===== config.mk =====
export PLATFORM = asap7
export DESIGN_NAME = rx_param_deserializer
export DESIGN_NICKNAME = d
export VERILOG_FILES = /design/src/rtl/rx_pkg.sv /design/src/rtl/rx_shift_reg.sv /design/src/rtl/rx_param_deserializer.sv
export SDC_FILE = /design/constraint.sdc
export NUM_CORES = 1
export LEC_CHECK = 0
export BUFFER_PORTS_ARGS = -buffer_cell BUFx2_ASAP7_75t_R
export CELL_PAD_IN_SITES_DETAIL_PLACEMENT = 1
export CELL_PAD_IN_SITES_GLOBAL_PLACEMENT = 1
export CORE_ASPECT_RATIO = 1.25
export CORE_MARGIN = 3
export CORE_UTILIZATION = 49
export CORNER = TC
export CTS_CLUSTER_SIZE = 24
export DETAILED_ROUTE_END_ITERATION = 10
export GPL_TIMING_DRIVEN = 0
export PLACE_DENSITY_LB_ADDON = 0.1
export SLEW_MARGIN = 20
export SYNTH_ARGS = -nofsm -noshare
export SYNTH_HDL_FRONTEND = slang
export SYNTH_SLANG_ARGS = --single-unit

===== constraint.sdc =====
# times in ps, capacitances in fF
create_clock -name clk_based_on_prescale -period 710 [get_ports clk_based_on_prescale]
set_clock_uncertainty 20 [all_clocks]
set_input_delay 35.5 -clock clk_based_on_prescale [delete_from_list [all_inputs] [get_ports clk_based_on_prescale]]
set_output_delay 35.5 -clock clk_based_on_prescale [all_outputs]
set_load 0.5 [all_outputs]

===== src/rtl/rx_pkg.sv =====
// Shared definitions for the RX deserializer: FSM state encoding, legal
// width bounds and the parity check helper.
package rx_pkg;

    localparam int DATA_WIDTH_MIN = 32'd5;
    localparam int DATA_WIDTH_MAX = 32'd9;

    typedef logic [1:0] rx_state_t;

    localparam rx_state_t ST_IDLE   = 2'd0;
    localparam rx_state_t ST_DATA   = 2'd1;
    localparam rx_state_t ST_PARITY = 2'd2;
    localparam rx_state_t ST_STOP   = 2'd3;

    // True when the received parity bit does not match the configured sense.
    function automatic logic parity_fail(input logic data_xor,
                                         input logic parity_bit,
                                         input logic odd);
        return ((data_xor ^ parity_bit) != odd);
    endfunction

endpackage


===== src/rtl/rx_shift_reg.sv =====
// Data shift register with selectable bit order and a running XOR of all
// shifted-in bits.
module rx_shift_reg
    import rx_pkg::*;
#(
    parameter int DATA_WIDTH = 8,
    parameter int LSB_FIRST  = 1
) (
    input  logic                  clk_i,
    input  logic                  rst_i,
    input  logic                  clear_i,
    input  logic                  shift_i,
    input  logic                  bit_i,
    output logic [DATA_WIDTH-1:0] data_o,
    output logic                  parity_o
);

    logic [DATA_WIDTH-1:0] data_q;
    logic [DATA_WIDTH-1:0] data_d;
    logic                  parity_q;
    logic                  parity_d;

    // Next-state: clear wins, otherwise shift in the new bit in configured order.
    always_comb begin
        data_d   = data_q;
        parity_d = parity_q;
        if (clear_i) begin
            data_d   = {DATA_WIDTH{1'b0}};
            parity_d = 1'b0;
        end else if (shift_i) begin
            if (LSB_FIRST != 0) begin
                data_d = {bit_i, data_q[DATA_WIDTH-1:1]};
            end else begin
                data_d = {data_q[DATA_WIDTH-2:0], bit_i};
            end
            parity_d = parity_q ^ bit_i;
        end else begin
            data_d   = data_q;
            parity_d = parity_q;
        end
    end

    // Shift register and running parity state.
    always_ff @(posedge clk_i or posedge rst_i) begin
        if (rst_i) begin
            data_q   <= {DATA_WIDTH{1'b0}};
            parity_q <= 1'b0;
        end else begin
            data_q   <= data_d;
            parity_q <= parity_d;
        end
    end

    assign data_o   = data_q;
    assign parity_o = parity_q;

endmodule


===== src/rtl/rx_param_deserializer.sv =====
// UART-style receive deserializer: frame FSM, one-word holding register with
// valid/ready hand-off, and frame/parity/overrun error reporting.
module rx_param_deserializer
    import rx_pkg::*;
#(
    parameter int DATA_WIDTH = 8,
    parameter int LSB_FIRST  = 1,
    parameter int PARITY_EN  = 0,
    parameter int PARITY_ODD = 0
) (
    input  logic                  clk_based_on_prescale,
    input  logic                  asy_reset,
    input  logic                  frame_start,
    input  logic                  sampled_data,
    input  logic                  sampled_data_valid,
    output logic [DATA_WIDTH-1:0] parallel_data,
    output logic                  data_valid,
    input  logic                  data_ready,
    output logic                  parity_err,
    output logic                  frame_err,
    output logic                  overrun_err,
    output logic                  busy
);

    if ((DATA_WIDTH < DATA_WIDTH_MIN) || (DATA_WIDTH > DATA_WIDTH_MAX)) begin : g_width_check
        $error("rx_param_deserializer: DATA_WIDTH %0d outside legal range", DATA_WIDTH);
    end

    localparam int               CNT_W    = $clog2(DATA_WIDTH + 1);
    localparam logic [CNT_W-1:0] CNT_LAST = CNT_W'(DATA_WIDTH - 1);
    localparam logic             ODD_SEL  = (PARITY_ODD != 0) ? 1'b1 : 1'b0;

    rx_state_t             state_q;
    rx_state_t             state_d;
    logic [CNT_W-1:0]      cnt_q;
    logic [CNT_W-1:0]      cnt_d;
    logic                  perr_pend_q;
    logic                  perr_pend_d;
    logic [DATA_WIDTH-1:0] pdata_q;
    logic [DATA_WIDTH-1:0] pdata_d;
    logic                  dvalid_q;
    logic                  dvalid_d;
    logic                  perr_q;
    logic                  perr_d;
    logic                  ferr_q;
    logic                  ferr_d;
    logic                  ovr_q;
    logic                  ovr_d;
    logic                  busy_q;
    logic                  busy_d;

    logic                  qual_s;
    logic                  shift_s;
    logic                  commit_s;
    logic                  stop_bad_s;
    logic                  load_s;
    logic                  drop_s;
    logic [DATA_WIDTH-1:0] shreg_data_s;
    logic                  shreg_par_s;

    // frame_start outranks a same-cycle sample, so that bit is never consumed.
    assign qual_s     = sampled_data_valid && (state_q != ST_IDLE) && !frame_start;
    assign shift_s    = qual_s && (state_q == ST_DATA);
    assign commit_s   = qual_s && (state_q == ST_STOP) && sampled_data;
    assign stop_bad_s = qual_s && (state_q == ST_STOP) && !sampled_data;
    assign load_s     = commit_s && (!dvalid_q || data_ready);
    assign drop_s     = commit_s && dvalid_q && !data_ready;

    rx_shift_reg #(
        .DATA_WIDTH (DATA_WIDTH),
        .LSB_FIRST  (LSB_FIRST)
    ) u_shift_reg (
        .clk_i    (clk_based_on_prescale),
        .rst_i    (asy_reset),
        .clear_i  (frame_start),
        .shift_i  (shift_s),
        .bit_i    (sampled_data),
        .data_o   (shreg_data_s),
        .parity_o (shreg_par_s)
    );

    // Frame FSM, bit counter and latched parity verdict.
    always_comb begin
        state_d     = state_q;
        cnt_d       = cnt_q;
        perr_pend_d = perr_pend_q;
        if (frame_start) begin
            state_d     = ST_DATA;
            cnt_d       = {CNT_W{1'b0}};
            perr_pend_d = 1'b0;
        end else if (qual_s) begin
            case (state_q)
                ST_DATA: begin
                    cnt_d = cnt_q + CNT_W'(1);
                    if (cnt_q == CNT_LAST) begin
                        state_d = (PARITY_EN != 0) ? ST_PARITY : ST_STOP;
                    end else begin
                        state_d = ST_DATA;
                    end
                end
                ST_PARITY: begin
                    perr_pend_d = parity_fail(shreg_par_s, sampled_data, ODD_SEL);
                    state_d     = ST_STOP;
                end
                ST_STOP: begin
                    state_d = ST_IDLE;
                end
                default: begin
                    state_d = ST_IDLE;
                end
            endcase
        end else begin
            state_d     = state_q;
            cnt_d       = cnt_q;
            perr_pend_d = perr_pend_q;
        end
    end

    // Holding register: load on commit when free or being drained, else hold.
    always_comb begin
        pdata_d  = pdata_q;
        perr_d   = perr_q;
        dvalid_d = dvalid_q;
        if (load_s) begin
            pdata_d  = shreg_data_s;
            perr_d   = (PARITY_EN != 0) ? perr_pend_q : 1'b0;
            dvalid_d = 1'b1;
        end else if (dvalid_q && data_ready) begin
            dvalid_d = 1'b0;
        end else begin
            dvalid_d = dvalid_q;
        end
        ferr_d = stop_bad_s;
        ovr_d  = drop_s;
        busy_d = (state_d != ST_IDLE);
    end

    // All state and output registers.
    always_ff @(posedge clk_based_on_prescale or posedge asy_reset) begin
        if (asy_reset) begin
            state_q     <= ST_IDLE;
            cnt_q       <= {CNT_W{1'b0}};
            perr_pend_q <= 1'b0;
            pdata_q     <= {DATA_WIDTH{1'b0}};
            dvalid_q    <= 1'b0;
            perr_q      <= 1'b0;
            ferr_q      <= 1'b0;
            ovr_q       <= 1'b0;
            busy_q      <= 1'b0;
        end else begin
            state_q     <= state_d;
            cnt_q       <= cnt_d;
            perr_pend_q <= perr_pend_d;
            pdata_q     <= pdata_d;
            dvalid_q    <= dvalid_d;
            perr_q      <= perr_d;
            ferr_q      <= ferr_d;
            ovr_q       <= ovr_d;
            busy_q      <= busy_d;
        end
    end

    assign parallel_data = pdata_q;
    assign data_valid    = dvalid_q;
    assign parity_err    = perr_q;
    assign frame_err     = ferr_q;
    assign overrun_err   = ovr_q;
    assign busy          = busy_q;

endmodule


==> flow_summary.toml, run 1 <==
[power_and_ir_drop]
powerDensity_nw_per_um2 = 2591
seq_power_share = 0.520
p_sw_frac = 0.3385
intPower_uw = 38.49
p_leak_nw = 15.97
power_frac_comb = 0.170
p_clk_frac = 0.311
peakVddDrop_v = 0.001295
p_switching_uw = 19.70

[synthesis]
yosysUniqueCellTypes = 25
synthArstFlopShare = 1.000
synth_adder_area_share = 0
syn_area_sq_um = 17.86
synth_compound_area_frac = 0.1429
synth-xor-area-share = 0.01796
synthSimpleGateAreaFrac = 0.1739
synthTopCellsByArea = "DFFASRHQNx1 55%, NAND2x1 8.8%, INVx1 5.4%, OA211x2 5.2%, OA21x2 5.1%"
ys_top_cells_by_count = "26 x DFFASRHQNx1, 22 x INVx1, 18 x NAND2x1"
synth_comb_area_leader = "simple AND/OR/NAND/NOR gates"
synth_flop_cell = "DFFASRHQNx1"
seq_area_frac_synth = 0.5518
synth_cells = 118
synth_top_area_frac = 0.5518
syn_area_per_cell_sq_um = 0.1514
yosysMostFrequentCell = "DFFASRHQNx1"
yosysTopAreaCell = "DFFASRHQNx1"
ys_warn_count = 1
synth_seq_cells = 26

[clocking]
cts_root_buf = "BUFx2"
clk_latency_ps = 52
clk_path_buf_depth = 2
cts_tree = "done"
htree_levels = 1
cts_buffers = 3
clk_pin_slew_ps = 45
cts_sinks = 26

[sta]
relSlewSlack = 0.3116
setup_tns_ps = 0
setup_viol = 0
rsz0062_at_grt = "no"
period_needed_ps = 264.6
tightestPinTransition_ps = 220.3
hold_viol = 0
clock.fmax_mhz = 3779
drv_slew = 0
fin_crit_sh = 0.3727

[worst_setup_path]
worstPathRequired_ps = 726
ff2ff_path_depth = 5
critPathMaxFanout = 10
critical_path_class = "reg2reg"
endpoint_kind = "flop"
cp.arrival_ps = 280
worst_setup_path_start_kind = "flop"

[drt]
drcViolationCount = 0
routed_via_density = 5.232
wl_m2_um = 115
drt-total-wl_um = 346
dr_wl_m3_um = 193
wl_m4_um = 25
drt_iter0_markers = 25
vias = 1151
antenna_left = 0
wl_per_cell_um = 1.573
firstDrtPassIters = 2

[layout]
fin_util = 0.6486
drive_gt1_frac = 0.3547
register_area_sq_um = 9.856
area_growth_pct = 25.80
n_antenna_cell = 0
nNetsFinal = 179
multi_input_area_sq_um = 5.978
fillerInstances = 273

[placement]
portBuffers = 17
dp_hpwl_um = 270.2
gp_congestion = 0.4566

[global_routing]
grt_pass1_vias = 1191
grt_pass1_wl_um = 571
grt_max_degree = 27
gr-total-overflow = 0
grt_usage = 0.02981

[die]
initial_utilization = 0.5156
rows = 24
pin_count = 19
dieWidth_um = 11.40
die-area_sq_um = 145.4
coreArea_sq_um = 34.64
die-height_um = 12.75

[hold_path]
worstHoldPathType = "in2reg"
min_path_cells = 3

[run]
max_cap_violations = 0

[outcome]
status = "finished clean"
[layout make-up]
| cell class | instances | share of cell area |
|---|---|---|
| Sequential cell | 26 | 0.4387 |
| Timing Repair Buffer | 25 | 0.08112 |
| Clock inverter | 1 | 0.003245 |
| Tie cell | 27 | 0.05256 |
| Multi-Input combinational cell | 60 | 0.2661 |
| Tap cell | 48 | 0.06230 |
| Clock buffer | 3 | 0.009734 |
| Buffer | 6 | 0.03764 |
| Inverter | 24 | 0.04867 |
[path summary, 6_finish.rpt]
check | startpoint | slack, ps | end
worst max-delay path | state_q[0] | 445 | parallel_data[1]
worst min-delay path | sampled_data | 4 | data_valid
worst max register to register | state_q[0] | 445 | parallel_data[1]
worst min register to register | u_shift_reg.data_o[5] | 47 | parallel_data[5]
max in group asynchronous | asy_reset | 617 | parallel_data[0]
min in group asynchronous | asy_reset | 11 | data_valid
[layout by cell type, fill, tap and decap left out, types with 4 or more instances in the layout]
| cell | n |
|---|---|
| BUFx2 | 30 |
| DFFASRHQNx1 | 26 |
| TIEHIx1 | 26 |
| INVx1 | 22 |
| NAND2x1 | 18 |
| OA21x2 | 9 |
| OA211x2 | 8 |
| AO21x1 | 4 |
[logic make-up (layout without fill, tap and decap cells)]
family	Yosys count	in the layout
other	2	27
XOR/XNOR	2	2
AO/OA/AOI/OAI	24	24
buffers and inverters	30	59
AND/OR/NAND/NOR	34	34
flip-flops	26	26
[sequential cells by signal (all words and copies together) (netlist names)]
register / count
parallel_data: 8
u_shift_reg.data_o: 8
cnt_q: 4
state_q: 2
busy: 1
data_valid: 1
frame_err: 1
overrun_err: 1
[repair_timing]
| action | 4_1_cts | 5_1_grt |
|---|---|---|
| hold buffers | 7 | 1 |
| setup buffers | 0 | 0 |
| gates resized for setup | 0 | 0 |
| hold endpoints to repair | 7 | 1 |
[power by group through the flow]
stage	logic, mW	clock network (mW)	registers (mW)
3_5_place_dp	0.00918	0	0.0313
2_1_floorplan	0.00716	0	0.0311
4_1_cts	0.00978	0.0185	0.0303
3_3_place_gp	0.00900	0	0.0313
5_1_grt	0.0106	0.0200	0.0304
6_report	0.00988	0.0181	0.0303
[stage by stage]
stage	setup WS (ps)	hold slack, ps	area, sq um	instances	power [mW]
final	445.4	4.248	22.47	220	0.05821
after global routing	440.0	-0.2456	22.47	220	0.06091
after CTS	448.1	1.214	22.39	219	0.05857
after detailed placement	452.8	43.71	21.59	208	0.04050
after global placement	455.4	42.95	21.59	208	0.04028
after floorplan	464.1	17.13	18.95	143	0.03828
[per-layer routing]
layer / track usage / up-vias / share of wire
M1: - / 449 / -
M2: 0.05169 / 647 / 0.33
M3: 0.06707 / 40 / 0.56
M4: 0.01278 / 15 / 0.072
M5: 0.01223 / 0 / 0.035
M6: 0 / 0 / 0
M7: 0 / - / 0
[worst max-delay path, stage by stage (launching register included)]
cell and delay, ps:
DFFASRHQNx1 83, INVx1 35, AND4x1 39, BUFx6f 23, BUFx6f 22, OA21x2 23
Note: power is estimated with default switching activity, not from simulation.
==> run 2: changes to the inputs <==
ABC_AREA = 1   (was unset)
CORE_UTILIZATION = 42   (was 49)
clock period = 240 ps   (was 710 ps; I/O delays follow)
==> flow_summary.toml, run 2 <==
[synthesis]
yosysTopAreaCell = "DFFASRHQNx1"
syn_area_per_cell_sq_um = 0.1475
synth_adder_area_share = 0
syn_area_sq_um = 19.77
synth_top_area_frac = 0.4985
synth_cells = 134
synth_flop_cell = "DFFASRHQNx1"
synth-xor-area-share = 0.008112
synth_comb_area_leader = "simple AND/OR/NAND/NOR gates"
yosysUniqueCellTypes = 25
synth_compound_area_frac = 0.1423
ys_warn_count = 1
synthArstFlopShare = 1.000
synthSimpleGateAreaFrac = 0.2500
synthTopCellsByArea = "DFFASRHQNx1 50%, NOR2x1 9.3%, AOI21x1 6.5%, INVx1 6.2%, OAI22x1 5.2%"
seq_area_frac_synth = 0.4985
synth_seq_cells = 26
yosysMostFrequentCell = "INVx1"
ys_top_cells_by_count = "28 x INVx1, 26 x DFFASRHQNx1, 21 x NOR2x1"

[layout]
final_cell_mix = "34 x BUFx2, 28 x INVx1, 26 x DFFASRHQNx1, 26 x TIEHIx1, 21 x NOR2x1"
nNetsFinal = 204
drive_gt1_frac = 0.3198
fin_cells = 251
final_common_cell = "BUFx2"
n_antenna_cell = 0
area_growth_pct = 29.13

[power_and_ir_drop]
p_clk_frac = 0.329
power_frac_comb = 0.186
p_leak_nw = 17.69
powerDensity_nw_per_um2 = 6565
p_switching_uw = 62.00
total_power_uw = 167.6
peakVddDrop_v = 0.001746
p_sw_frac = 0.3699
intPower_uw = 105.6
seq_power_share = 0.485

[worst_setup_path]
critPathMaxFanout = 6
critical_path_class = "reg2reg"
worstPathRequired_ps = 277
worst_setup_path_start_kind = "flop"
cp.arrival_ps = 270
endpoint_kind = "flop"

[global_routing]
grt_max_degree = 27
grtUsagem4 = 0.008302
gr-total-overflow = 0
grt_usage = 0.02743
grt_pass1_wl_um = 587
grt.busiest_layer = "M2"
m3_usage = 0.05395
gr-usage-m2 = 0.05916
grt_pass1_vias = 1219

[die]
die-area_sq_um = 165.9
rows = 27
die-height_um = 13.67
pin_count = 19
dieWidth_um = 12.14
coreArea_sq_um = 44.48
initial_utilization = 0.4444

[clocking]
clk_pin_slew_ps = 44
clk_latency_ps = 52
clk_path_buf_depth = 2
cts_buffers = 3
cts_tree = "done"
htree_levels = 1
cts_sinks = 26
cts_root_buf = "BUFx2"

[drt]
drt_iter0_markers = 28
drt-total-wl_um = 358
antenna_left = 0
firstDrtPassIters = 3
vias = 1220
wl_per_cell_um = 1.426
drcViolationCount = 0
routed_via_density = 4.861

[sta]
fin_crit_sh = 0.9720
hold_viol = 0
relSlewSlack = 0.3045
clock.fmax_mhz = 4287
tightestPinTransition_ps = 222.6
period_needed_ps = 233.3
setup_viol = 0
drv_slew = 0
hold_ws_ps = 4.595

[outcome]
status = "finished clean"

[placement]
dp_hpwl_um = 269.4
place_inst = 229
gp_congestion = 0.4838
portBuffers = 16

[hold_path]
worstHoldPathType = "in2reg"

[run]
max_cap_violations = 0
[run 2: cell count changes after synthesis, moves of 7 or more]
cell and change:
NOR2x1 +18, NAND2x1 -12, OA21x2 -7, OAI22x1 +7
AOI21x1 +11, OA211x2 -8
[run 2: worst max-delay path, cell delays in order, from the launching register on]
cell         delay, ps
DFFASRHQNx1         80
NOR2x2              23
NAND2x2             28
NOR2x1              28
AOI21x1             24
NOR2x1              13
BUFx2               20
[run 2: repair_timing]
item	in CTS	in global routing
hold buffers	14	0
gates resized for setup	0	1
cloned	0	1
setup endpoints to repair	11	11
pin swaps	0	4
endpoints found under the hold margin	52	0
setup buffers	1	2
[run 2: through the flow]
step,TNS (ps),cell area [sq um],setup slack (ps),utilization
after floorplan,0,20.86,4.211,-
after global placement,-17.34,23.61,-8.580,0.5306
after detailed placement,-19.83,23.61,-10.04,0.5306
after CTS,0,25.00,0.7515,0.5621
after global routing,-0.5821,25.53,-0.5821,0.5739
final,0,25.53,6.718,0.5739
[run 2: path summary, 6_finish.rpt]
check                                       from               endpoint  slack (ps)  depth (start not counted)
max reg2reg                           state_q[0]             state_q[1]           7                          6
max                                   state_q[0]             state_q[1]           7                          6
min in group asynchronous              asy_reset              frame_err           5                          3
min reg2reg                u_shift_reg.data_o[7]  u_shift_reg.data_o[6]          32                          1
max in group asynchronous              asy_reset               cnt_q[3]         154                          3
min                                   data_ready            overrun_err           5                          6
[run 2: power by group through the flow]
stage | sequential (mW) | combinational [mW] | clock (mW)
global placement | 0.0843 | 0.0270 | 0
detailed placement | 0.0844 | 0.0274 | 0
global route | 0.0814 | 0.0336 | 0.0599
CTS | 0.0813 | 0.0305 | 0.0556
finish | 0.0812 | 0.0312 | 0.0551
floorplan | 0.0841 | 0.0220 | 0
[run 2: layout make-up]
cell class	count	area [sq um]
multi-input cells	70	8.209
clock buffers	3	0.2187
fillers	329	18.95
flip-flops and latches	26	9.856
inverters	34	1.662
tie cells	27	1.181
plain buffers	3	0.2479
clock inverters	1	0.07290
well taps	54	1.575
repair buffers	33	2.508
[run 2: per-layer routing]
layer	up-vias	wire (um)
M1	498	-
M2	674	146
M3	36	179
M4	12	14
M5	0	17
M6	0	0
M7	-	0
[run 2: cells by family after synthesis]
logic type,Yosys count
other,2
buffers and inverters,37
xor gates and xnor gates,1
DFF,26
and+or+nand+nor,45
AOI/OAI and AO/OA,23
